**src/rtl/regfile_pkg.sv**
```systemverilog
// Shared types and default sizing for the register file and its clear sequencer.
package regfile_pkg;

    localparam int DEF_DATA_W = 8;
    localparam int DEF_DEPTH  = 8;

    typedef enum logic {
        ST_IDLE  = 1'b0,
        ST_CLEAR = 1'b1
    } clr_state_e;

endpackage

```
**src/rtl/regfile_if.sv**
```systemverilog
// Operand-fetch / writeback bus of the register file: two read ports, pair read, write port, clear control.
interface regfile_if
    import regfile_pkg::*;
#(
    parameter int DATA_W = DEF_DATA_W,
    parameter int DEPTH  = DEF_DEPTH
) ();

    localparam int ADDR_W = $clog2(DEPTH);

    logic [ADDR_W-1:0]   rs1_addr;
    logic [ADDR_W-1:0]   rs2_addr;
    logic [DATA_W-1:0]   rs1_data;
    logic [DATA_W-1:0]   rs2_data;
    logic [2*DATA_W-1:0] rp_data;
    logic                wr_en;
    logic                wr_pair;
    logic [ADDR_W-1:0]   wr_addr;
    logic [2*DATA_W-1:0] wr_data;
    logic                clr_req;
    logic                busy;
    logic                wr_err;

    modport master (
        output rs1_addr, rs2_addr, wr_en, wr_pair, wr_addr, wr_data, clr_req,
        input  rs1_data, rs2_data, rp_data, busy, wr_err
    );

    modport slave (
        input  rs1_addr, rs2_addr, wr_en, wr_pair, wr_addr, wr_data, clr_req,
        output rs1_data, rs2_data, rp_data, busy, wr_err
    );

endinterface

```
**src/rtl/regfile_clear_fsm.sv**
```systemverilog
// Clear sequencer: walks the array one entry per cycle and flags writes dropped while it runs.
module regfile_clear_fsm
    import regfile_pkg::*;
#(
    parameter int  DEPTH  = DEF_DEPTH,
    localparam int ADDR_W = $clog2(DEPTH)
) (
    input  logic              clk,
    input  logic              reset_n,
    input  logic              i_clr_req,
    input  logic              i_wr_en,
    output logic              o_busy,
    output logic              o_wr_err,
    output logic              o_clr_en,
    output logic [ADDR_W-1:0] o_clr_addr
);

    localparam logic [ADDR_W-1:0] LAST_PTR = ADDR_W'(DEPTH - 1);

    clr_state_e        r_state;
    clr_state_e        w_state_next;
    logic [ADDR_W-1:0] r_clr_ptr;
    logic [ADDR_W-1:0] w_clr_ptr_next;
    logic              r_wr_err;

    always_ff @(posedge clk or negedge reset_n) begin
        if (!reset_n) begin
            r_state   <= ST_IDLE;
            r_clr_ptr <= '0;
            r_wr_err  <= 1'b0;
        end else begin
            r_state   <= w_state_next;
            r_clr_ptr <= w_clr_ptr_next;
            r_wr_err  <= i_wr_en && (r_state == ST_CLEAR);
        end
    end

    // clr_req is only looked at in IDLE, so a request during a sweep is simply lost
    always_comb begin
        w_state_next   = r_state;
        w_clr_ptr_next = r_clr_ptr;
        case (r_state)
            ST_IDLE: begin
                if (i_clr_req) begin
                    w_state_next   = ST_CLEAR;
                    w_clr_ptr_next = '0;
                end
            end
            ST_CLEAR: begin
                w_clr_ptr_next = r_clr_ptr + 1'b1;
                if (r_clr_ptr == LAST_PTR) begin
                    w_state_next = ST_IDLE;
                end
            end
            default: begin
                w_state_next   = ST_IDLE;
                w_clr_ptr_next = '0;
            end
        endcase
    end

    assign o_busy     = (r_state == ST_CLEAR);
    assign o_clr_en   = (r_state == ST_CLEAR);
    assign o_clr_addr = r_clr_ptr;
    assign o_wr_err   = r_wr_err;

endmodule

```
**src/rtl/regfile_pair.sv**
```systemverilog
// General-purpose register file: two forwarded read ports, pair read, single/pair write, hardware clear.
module regfile_pair
    import regfile_pkg::*;
#(
    parameter int                DATA_W    = DEF_DATA_W,
    parameter int                DEPTH     = DEF_DEPTH,
    parameter logic [DATA_W-1:0] RESET_VAL = '0,
    localparam int               ADDR_W    = $clog2(DEPTH)
) (
    input  logic     clk,
    input  logic     reset_n,
    regfile_if.slave bus
);

    logic [DATA_W-1:0]   r_regs [DEPTH];
    logic                w_busy;
    logic                w_wr_err;
    logic                w_clr_en;
    logic [ADDR_W-1:0]   w_clr_addr;
    logic                w_wr_go;
    logic                w_wr_pair;
    logic [ADDR_W-1:0]   w_wr_addr;
    logic [ADDR_W-1:0]   w_wr_addr_nxt;
    logic [ADDR_W-1:0]   w_rs1_addr_nxt;
    logic [DATA_W-1:0]   w_wr_hi;
    logic [DATA_W-1:0]   w_wr_lo;
    logic [DATA_W-1:0]   w_rs1_data;
    logic [DATA_W-1:0]   w_rs2_data;
    logic [2*DATA_W-1:0] w_rp_data;

    regfile_clear_fsm #(.DEPTH(DEPTH)) u_clear_fsm (
        .clk        (clk),
        .reset_n    (reset_n),
        .i_clr_req  (bus.clr_req),
        .i_wr_en    (bus.wr_en),
        .o_busy     (w_busy),
        .o_wr_err   (w_wr_err),
        .o_clr_en   (w_clr_en),
        .o_clr_addr (w_clr_addr)
    );

    // Writes are only accepted outside a clear sweep; the same gate controls forwarding.
    assign w_wr_go        = bus.wr_en & ~w_busy;
    assign w_wr_pair      = bus.wr_pair;
    assign w_wr_addr      = bus.wr_addr;
    assign w_wr_addr_nxt  = bus.wr_addr + 1'b1;
    assign w_rs1_addr_nxt = bus.rs1_addr + 1'b1;
    assign w_wr_hi        = bus.wr_pair ? bus.wr_data[2*DATA_W-1:DATA_W] : bus.wr_data[DATA_W-1:0];
    assign w_wr_lo        = bus.wr_data[DATA_W-1:0];

    for (genvar gi = 0; gi < DEPTH; gi++) begin : g_reg
        localparam logic [ADDR_W-1:0] IDX = ADDR_W'(gi);
        always_ff @(posedge clk or negedge reset_n) begin
            if (!reset_n) begin
                r_regs[gi] <= RESET_VAL;
            end else if (w_clr_en && (w_clr_addr == IDX)) begin
                r_regs[gi] <= RESET_VAL;
            end else if (w_wr_go && (w_wr_addr == IDX)) begin
                r_regs[gi] <= w_wr_hi;
            end else if (w_wr_go && w_wr_pair && (w_wr_addr_nxt == IDX)) begin
                r_regs[gi] <= w_wr_lo;
            end
        end
    end

    function automatic logic [DATA_W-1:0] read_fwd(input logic [ADDR_W-1:0] addr);
        logic [DATA_W-1:0] val;
        val = r_regs[addr];
        if (w_wr_go && (addr == w_wr_addr)) begin
            val = w_wr_hi;
        end else if (w_wr_go && w_wr_pair && (addr == w_wr_addr_nxt)) begin
            val = w_wr_lo;
        end
        return val;
    endfunction

    always_comb begin
        w_rs1_data = read_fwd(bus.rs1_addr);
        w_rs2_data = read_fwd(bus.rs2_addr);
        w_rp_data  = {read_fwd(bus.rs1_addr), read_fwd(w_rs1_addr_nxt)};
    end

    assign bus.rs1_data = w_rs1_data;
    assign bus.rs2_data = w_rs2_data;
    assign bus.rp_data  = w_rp_data;
    assign bus.busy     = w_busy;
    assign bus.wr_err   = w_wr_err;

endmodule

```
**src/flat_wrapper.sv**
```systemverilog
// flat-port wrapper written by rule: the top's interface ports become plain ports
module regfile_pair_flat import regfile_pkg::*;
#(
    parameter int                DATA_W    = DEF_DATA_W,
    parameter int                DEPTH     = DEF_DEPTH,
    parameter logic [DATA_W-1:0] RESET_VAL = '0,
    localparam int               ADDR_W    = $clog2(DEPTH)
)
  (clk, reset_n, bus_rs1_addr, bus_rs2_addr, bus_wr_en, bus_wr_pair, bus_wr_addr, bus_wr_data, bus_clr_req, bus_rs1_data, bus_rs2_data, bus_rp_data, bus_busy, bus_wr_err);
  regfile_if #(.DATA_W(DATA_W), .DEPTH(DEPTH)) bus_i ();
  input  logic clk;
  input  logic reset_n;
  input wire logic [$bits(bus_i.rs1_addr)-1:0] bus_rs1_addr;
  input wire logic [$bits(bus_i.rs2_addr)-1:0] bus_rs2_addr;
  input wire logic [$bits(bus_i.wr_en)-1:0] bus_wr_en;
  input wire logic [$bits(bus_i.wr_pair)-1:0] bus_wr_pair;
  input wire logic [$bits(bus_i.wr_addr)-1:0] bus_wr_addr;
  input wire logic [$bits(bus_i.wr_data)-1:0] bus_wr_data;
  input wire logic [$bits(bus_i.clr_req)-1:0] bus_clr_req;
  output wire logic [$bits(bus_i.rs1_data)-1:0] bus_rs1_data;
  output wire logic [$bits(bus_i.rs2_data)-1:0] bus_rs2_data;
  output wire logic [$bits(bus_i.rp_data)-1:0] bus_rp_data;
  output wire logic [$bits(bus_i.busy)-1:0] bus_busy;
  output wire logic [$bits(bus_i.wr_err)-1:0] bus_wr_err;
  assign bus_i.rs1_addr = bus_rs1_addr;
  assign bus_i.rs2_addr = bus_rs2_addr;
  assign bus_i.wr_en = bus_wr_en;
  assign bus_i.wr_pair = bus_wr_pair;
  assign bus_i.wr_addr = bus_wr_addr;
  assign bus_i.wr_data = bus_wr_data;
  assign bus_i.clr_req = bus_clr_req;
  assign bus_rs1_data = bus_i.rs1_data;
  assign bus_rs2_data = bus_i.rs2_data;
  assign bus_rp_data = bus_i.rp_data;
  assign bus_busy = bus_i.busy;
  assign bus_wr_err = bus_i.wr_err;
  regfile_pair #(.DATA_W(DATA_W), .DEPTH(DEPTH), .RESET_VAL(RESET_VAL)) u_core (.clk(clk), .reset_n(reset_n), .bus(bus_i));
endmodule
```
**config.mk**
```make
export PLATFORM = asap7
export DESIGN_NAME = regfile_pair_flat
export DESIGN_NICKNAME = d
export VERILOG_FILES = /design/src/rtl/regfile_pkg.sv /design/src/rtl/regfile_if.sv /design/src/rtl/regfile_clear_fsm.sv /design/src/rtl/regfile_pair.sv /design/src/flat_wrapper.sv
export SDC_FILE = /design/constraint.sdc
export NUM_CORES = 1
export LEC_CHECK = 0
export CORE_MARGIN = 1
export CORE_UTILIZATION = 45
export CORNER = BC
export CTS_CLUSTER_SIZE = 16
export DETAILED_ROUTE_END_ITERATION = 16
export DONT_BUFFER_PORTS = 1
export HOLD_SLACK_MARGIN = 12.0
export MAX_ROUTING_LAYER = M5
export PLACE_DENSITY = 0.67
export SLEW_MARGIN = 30
export SYNTH_ARGS = -nofsm -noshare
export SYNTH_HDL_FRONTEND = slang
export SYNTH_HIERARCHICAL = 1
export SYNTH_MINIMUM_KEEP_SIZE = 0
export SYNTH_SLANG_ARGS = --single-unit
```
**constraint.sdc**
```tcl
# times in ps, capacitances in fF
create_clock -name clk -period 320 [get_ports clk]
set_input_delay 64 -clock clk [delete_from_list [all_inputs] [get_ports clk]]
set_output_delay 64 -clock clk [all_outputs]
set_load 1 [all_outputs]
```
==> results.ini, run 1 <==
[finish]
fin_cells = 971
area_growth_pct = 3.85
multiInputGateArea_um2 = 62.5
antenna_cells = 0
nNetsFinal = 889
fillerInstances = 1180
finish.utilization_pct = 47.5
register_area_um2 = 26.2
drive_gt1_share_pct = 24.4

[timing]
drv_slew = 0
clock_skew_ps = 2.99
setup-tns-final_ps = 0
slew_headroom_pct = 68.1
finalHoldViolations = 0
fin_crit_sh_pct = 98.8
setup_viol = 0
grt_setup_unrepaired = false
whs_ps = 21.0
tightest_slew_ps = 102
timing.fmax_mhz = 3160
layout_min_cycle_time_ps = 316

[clock_tree]
cts_max_level = 3
clock-sinks = 69
path_clk_slew_ps = 16
insertion_delay_ps = 48
clockRootBuffer = BUFx4
numCtsBuffers = 9
clockBufferDepth = 2
cts_tree = built

[floorplanning]
fp.coreArea_um2 = 215
placementRows = 54
initial_core_util_pct = 45.8
die_w_um = 16.8
io_pins = 64
chipHeight_um = 16.8
die_area_um2 = 282

[global_routing]
gr-usage-all-layers_pct = 16.2
first_global_vias = 6896
grt_pass1_wl_um = 4210
overflow = 0
grt_start_max_net_pins = 104

[logic_synthesis]
synth_warnings = 34
ys_seq_area_share_pct = 26.6
synth.ff_latch_count = 69
avgSynthCellArea_um2 = 0.117
syn_area_um2 = 98.4
syn_inst = 840
synthDistinctLibCells = 38

[power]
p_leak_nw = 58.6
peakVddDrop_v = 0.00327
power_density_nw_per_um2 = 15100

[placed_design]
dp_hpwl_um = 2150
gp_congestion = 0.693
port-buffer-count = 0
dp_cells = 950

[setup_path]
reg2reg_depth = 6
startpoint_type = flip-flop
required_ps = 256
worst-path-max-fanout = 11
arrival_ps = 252
worstSetupPathType = reg2out
end_kind = output port

[detailed_routing]
drtIter0Drc = 302
wirelength_um = 2980
route.detailed.drc = 0
ant_nets = 0
num_vias = 8484
m4WireLength_um = 526
vias_per_cell = 8.74
wl_per_cell_um = 3.07
firstDrtPassIters = 6
wl_m3_um = 1360
wl_m2_um = 1040

[min_path]
worstHoldPathType = in2async

[flow_run]
cap_violations = 0

[status]
status = completed

cells in the mapped netlist:
cell type    instances  area [µm²]
NAND2x1            134        11.7
AO21x1             127        11.1
INVx1               81        3.54
OA211x2             73        8.51
DFFASRHQNx1         69        26.2
AO32x1              66        7.70
BUFx2               57        4.16
OA21x2              38        3.88
AO22x1              26        3.41
AND2x2              23        2.01
NOR2x1              23        2.01
OR3x1               18        1.57
OR2x2               16        1.40
AND3x1              15        1.31
AOI21x1             10        1.17
BUFx3                9       0.787
XNOR2x2              8        1.28
INVx2                5       0.292
AND4x1               4       0.408
AOI211x1             4       0.700
BUFx4f               4       0.467
OA31x2               4       0.875
XOR2x2               4       0.642
OA33x2               3       0.437
OAI21x1              3       0.350
BUFx6f               2       0.292
NOR3x1               2       0.321
TIEHIx1              2      0.0875
AND2x4               1       0.146
AND5x2               1       0.292
AO211x2              1       0.233
INVx4                1      0.0875
NAND2x2              1       0.146
NOR2x2               1       0.146
OA221x2              1       0.233
OA22x2               1       0.146
OAI22x1              1       0.146
XNOR2x1              1       0.175
area by class of cell:
class | instances | area share, %
clock buffer | 15 | 1.78
tie | 69 | 2.95
inverter | 87 | 3.84
timing repair buffer | 13 | 1.54
sequential | 69 | 25.6
multi-input combinational | 610 | 61.2
tap | 108 | 3.08
path summary, 6_finish.rpt:
check,startpoint,end,slack (ps)
max,u_core/u_clear_fsm/o_busy,bus_rp_data[2],4
min,reset_n,u_core/r_regs[48],21
max reg2reg,u_core/u_clear_fsm/o_busy,u_core/r_regs[18],90
min reg2reg,u_core/r_regs[32],u_core/r_regs[32],52
max in group asynchronous,reset_n,u_core/r_regs[18],248
min in group clk,bus_clr_req,u_core/u_clear_fsm/o_clr_addr[2],26
flip-flops by register name (all words and copies together) (netlist names):
signal / cells
u_core/r_regs: 64
u_core/u_clear_fsm/o_busy: 1
u_core/u_clear_fsm/o_clr_addr: 3
u_core/u_clear_fsm/o_wr_err: 1
metal layers:
| layer | global-route usage, % | vias to the layer above | part of all wire, % |
|---|---|---|---|
| M1 | - | 2986 | - |
| M2 | 29.4 | 4613 | 35 |
| M3 | 23.3 | 830 | 46 |
| M4 | 5.87 | 55 | 18 |
| M5 | 2.49 | 0 | 1.6 |
| M6 | - | 0 | 0 |
| M7 | - | - | 0 |
cells in the final DEF, fill, tap and decap left out, drive strengths merged:
master and count:
NAND2 135, OA22 1, OA33 3, AND5 1, AOI211 4, INV 87, AO32 66, OR2 16
XOR2 4, OA21 38, BUF 28, AOI21 10, NOR3 2, OA211 73, XNOR2 9, AO21 127
AO211 1, OA31 4, OAI21 3, AO22 26, NOR2 24, DFFASRHQN 69, AND3 15, TIEHI 69
OR3 18, AND2 24, AND4 4, OA221 1, OAI22 1
where the power goes:
| part | switching (mW) | leakage (nW) | internal [mW] |
|---|---|---|---|
| Sequential | 0.111 | 7.10 | 0.414 |
| Combinational | 0.405 | 50.1 | 0.362 |
| Clock | 0.116 | 1.46 | 0.138 |
| Total | 0.632 | 58.6 | 0.914 |
worst max-delay path: stages, from the launching register on:
cell	delay, ps
DFFASRHQNx1	52
INVx2	8
INVx1	23
AND5x2	44
NAND2x2	18
OA211x2	33
OA22x2	20
logic make-up (layout without fill, tap and decap cells):
| family | count (synthesis) | after routing | synth area share (%) |
|---|---|---|---|
| flip-flops | 69 | 69 | 26.6 |
| AO/OA/AOI/OAI | 358 | 358 | 39.5 |
| XOR/XNOR | 13 | 13 | 2.13 |
| other | 2 | 69 | 0.0889 |
| buffers and inverters | 159 | 115 | 9.78 |
| AND/OR/NAND/NOR | 239 | 239 | 21.8 |
what timing repair did:
| action | in CTS | in global routing |
|---|---|---|
| setup buffers | 0 | 2 |
| hold buffers | 1 | 1 |
| resized for setup | 0 | 1 |
| endpoints found under the setup margin | 0 | 11 |
| hold endpoints to repair | 69 | 1 |
stage by stage:
stage | worst slack (ps) | instance area, µm² | power [mW]
after floorplan | 42.9 | 101 | 1.20
after global placement | 24.2 | 99.3 | 1.27
after detailed placement | 22.6 | 99.3 | 1.27
after CTS | 1.02 | 101 | 1.52
after global routing | 2.29 | 102 | 1.59
final | 3.95 | 102 | 1.55
(Power assumes the default switching activity.)
==> inputs of run 2 (changes only) <==
--- a/config.mk
+++ b/config.mk
@@ -11,7 +11,7 @@
 export CTS_CLUSTER_SIZE = 16
 export DETAILED_ROUTE_END_ITERATION = 16
 export DONT_BUFFER_PORTS = 1
-export HOLD_SLACK_MARGIN = 12.0
+export HOLD_SLACK_MARGIN = 6.0
 export MAX_ROUTING_LAYER = M5
 export PLACE_DENSITY = 0.67
 export SLEW_MARGIN = 30
==> constraint.sdc (replaced) <==
# times in ps, capacitances in fF
create_clock -name clk -period 320 [get_ports clk]
set_input_delay 64 -clock clk [delete_from_list [all_inputs] [get_ports clk]]
set_output_delay 64 -clock clk [all_outputs]
set_load 0.5 [all_outputs]
==> run 2 against run 1 <==
- fmax grew 1.3%
- sequential cell count is the same
- combinational power shrank 1%
- largest cell class unchanged
- largest power group unchanged
==> results.ini, run 2 (synthesis results as in run 1) <==
[status]
status = completed

[global_routing]
grt_start_max_net_pins = 104
first_global_vias = 7068
overflow = 0
grt_pass1_wl_um = 4310
gr-usage-all-layers_pct = 16.4

[clock_tree]
clockRootBuffer = BUFx4
clockBufferDepth = 2
numCtsBuffers = 9
cts_max_level = 3
cts_tree = built
clock-sinks = 69
path_clk_slew_ps = 19
insertion_delay_ps = 49

[floorplanning]
die_w_um = 16.8
initial_core_util_pct = 45.8
die_area_um2 = 282
io_pins = 64
placementRows = 54
chipHeight_um = 16.8
fp.coreArea_um2 = 215

[timing]
tightest_slew_ps = 207
layout_min_cycle_time_ps = 312
setup_viol = 0
timing.fmax_mhz = 3210
slew_headroom_pct = 35.4
finalHoldViolations = 0
fin_crit_sh_pct = 97.5
drv_slew = 0
grt_setup_unrepaired = false
setup-tns-final_ps = 0
clock_skew_ps = 3.62

[setup_path]
rrSetupSlack_ps = 92
required_ps = 256
worstSetupPathType = reg2out
worst-path-max-fanout = 11
end_kind = output port
arrival_ps = 248
reg2reg_to = u_core/r_regs[19]
reg2reg_depth = 6
r2r_start = u_core/u_clear_fsm/o_busy
startpoint_type = flip-flop

[power]
power.sequential.fraction_pct = 34.0
peakVddDrop_v = 0.00324
comb_power_share_pct = 49.1
power_frac_clock_pct = 16.9
p_int_uw = 908
power_density_nw_per_um2 = 15200
p_sw_share_pct = 41.1
p_leak_nw = 58.0
power_switching_uw = 634
fin_total_pwr_mw = 1.54

[finish]
nNetsFinal = 886
layout_commonest_cell = NAND2x1
layout_common_cells = 134 x NAND2x1, 127 x AO21x1, 81 x INVx1, 73 x OA211x2
max_flop_register = u_core/r_regs
area_growth_pct = 3.19
largest_reg_flops = 64
antenna_cells = 0
drive_gt1_share_pct = 24.3
fin_area_um2 = 101

[detailed_routing]
ant_nets = 0
route.detailed.drc = 0
firstDrtPassIters = 4
wl_per_cell_um = 3.10
drtIter0Drc = 312
wirelength_um = 3000
vias_per_cell = 8.84
num_vias = 8567

[placed_design]
port-buffer-count = 0
dp_hpwl_um = 2160
gp_congestion = 0.686
placed_cell_area_um2 = 99.3

[flow_run]
cap_violations = 0

[min_path]
holdPathStages = 1
hold_start = bus_wr_en
worstHoldPathType = in2reg
min_to = u_core/u_clear_fsm/o_wr_err

==> run 2: changes by cell type in the layout (fill, tap and decap cells not counted) <==
cell and delta:
BUFx16f -2, BUFx3 +1, INVx4 +1, BUFx12 +1
INVx3 +1, BUFx2 -2, BUFx8 -2
==> run 2: routing by layer <==
layer / track usage [%] / up-vias / wire, µm
M6: - / 0 / 0
M2: 30.4 / 4656 / 1050
M3: 23.8 / 872 / 1370
M7: - / - / 0
M5: 2.00 / 0 / 41
M4: 5.59 / 59 / 533
M1: - / 2980 / -
==> run 2: final cells by class <==
class / count / area [µm²]
repair buffers: 10 / 0.875
tie cells: 69 / 3.02
clock buffers: 14 / 1.71
well taps: 108 / 3.15
clock inverters: 2 / 0.160
inverters: 87 / 3.92
fillers: 1157 / 113
flip-flops and latches: 69 / 26.2
multi-input cells: 610 / 62.5
==> run 2: timing repair <==
action | 4_1_cts | 5_1_grt
setup buffers | 0 | 2
gates resized for setup | 0 | 1
hold buffers | 1 | 0
hold endpoints to repair | 69 | 0
setup endpoints to repair | 0 | 14
==> run 2: through the flow <==
| step | setup slack [ps] | util [%] | hold slack (ps) | instances |
|---|---|---|---|---|
| after global placement | 22.4 | 46.2 | 50.2 | 950 |
| after detailed placement | 29.1 | 46.2 | 51.7 | 950 |
| after floorplan | 46.1 | - | 47.1 | 907 |
| final | 8.03 | 47.2 | 13.9 | 969 |
| after CTS | 2.01 | 47.1 | 13.3 | 967 |
| after global routing | 1.05 | 47.2 | 11.7 | 969 |
==> run 2: worst max-delay path by stage <==
stage	slack (ps)	from	end	depth (start not counted)
after floorplan	46	bus_wr_addr[2]	bus_rs1_data[6]	8
after global placement	22	bus_rs1_addr[1]	bus_rp_data[2]	5
after detailed placement	29	bus_rs1_addr[1]	bus_rp_data[2]	5
after CTS	2	u_core/u_clear_fsm/o_busy	bus_rs2_data[1]	6
after global routing	1	u_core/u_clear_fsm/o_busy	bus_rp_data[2]	6
final	8	u_core/u_clear_fsm/o_busy	bus_rp_data[2]	6
==> run 2: power by group through the flow <==
stage,Clock (mW),Combinational [mW],Sequential (mW)
6_report,0.260,0.758,0.524
5_1_grt,0.269,0.785,0.530
4_1_cts,0.259,0.737,0.525
3_5_place_dp,0,0.729,0.532
3_3_place_gp,0,0.725,0.531
2_1_floorplan,0,0.677,0.514
==> run 2: worst max-delay path: stages (launching register included) <==
cell and delay, ps:
DFFASRHQNx1 50, INVx2 8, INVx1 23, AND5x2 43
NAND2x2 19, OA211x2 33, OA22x2 19
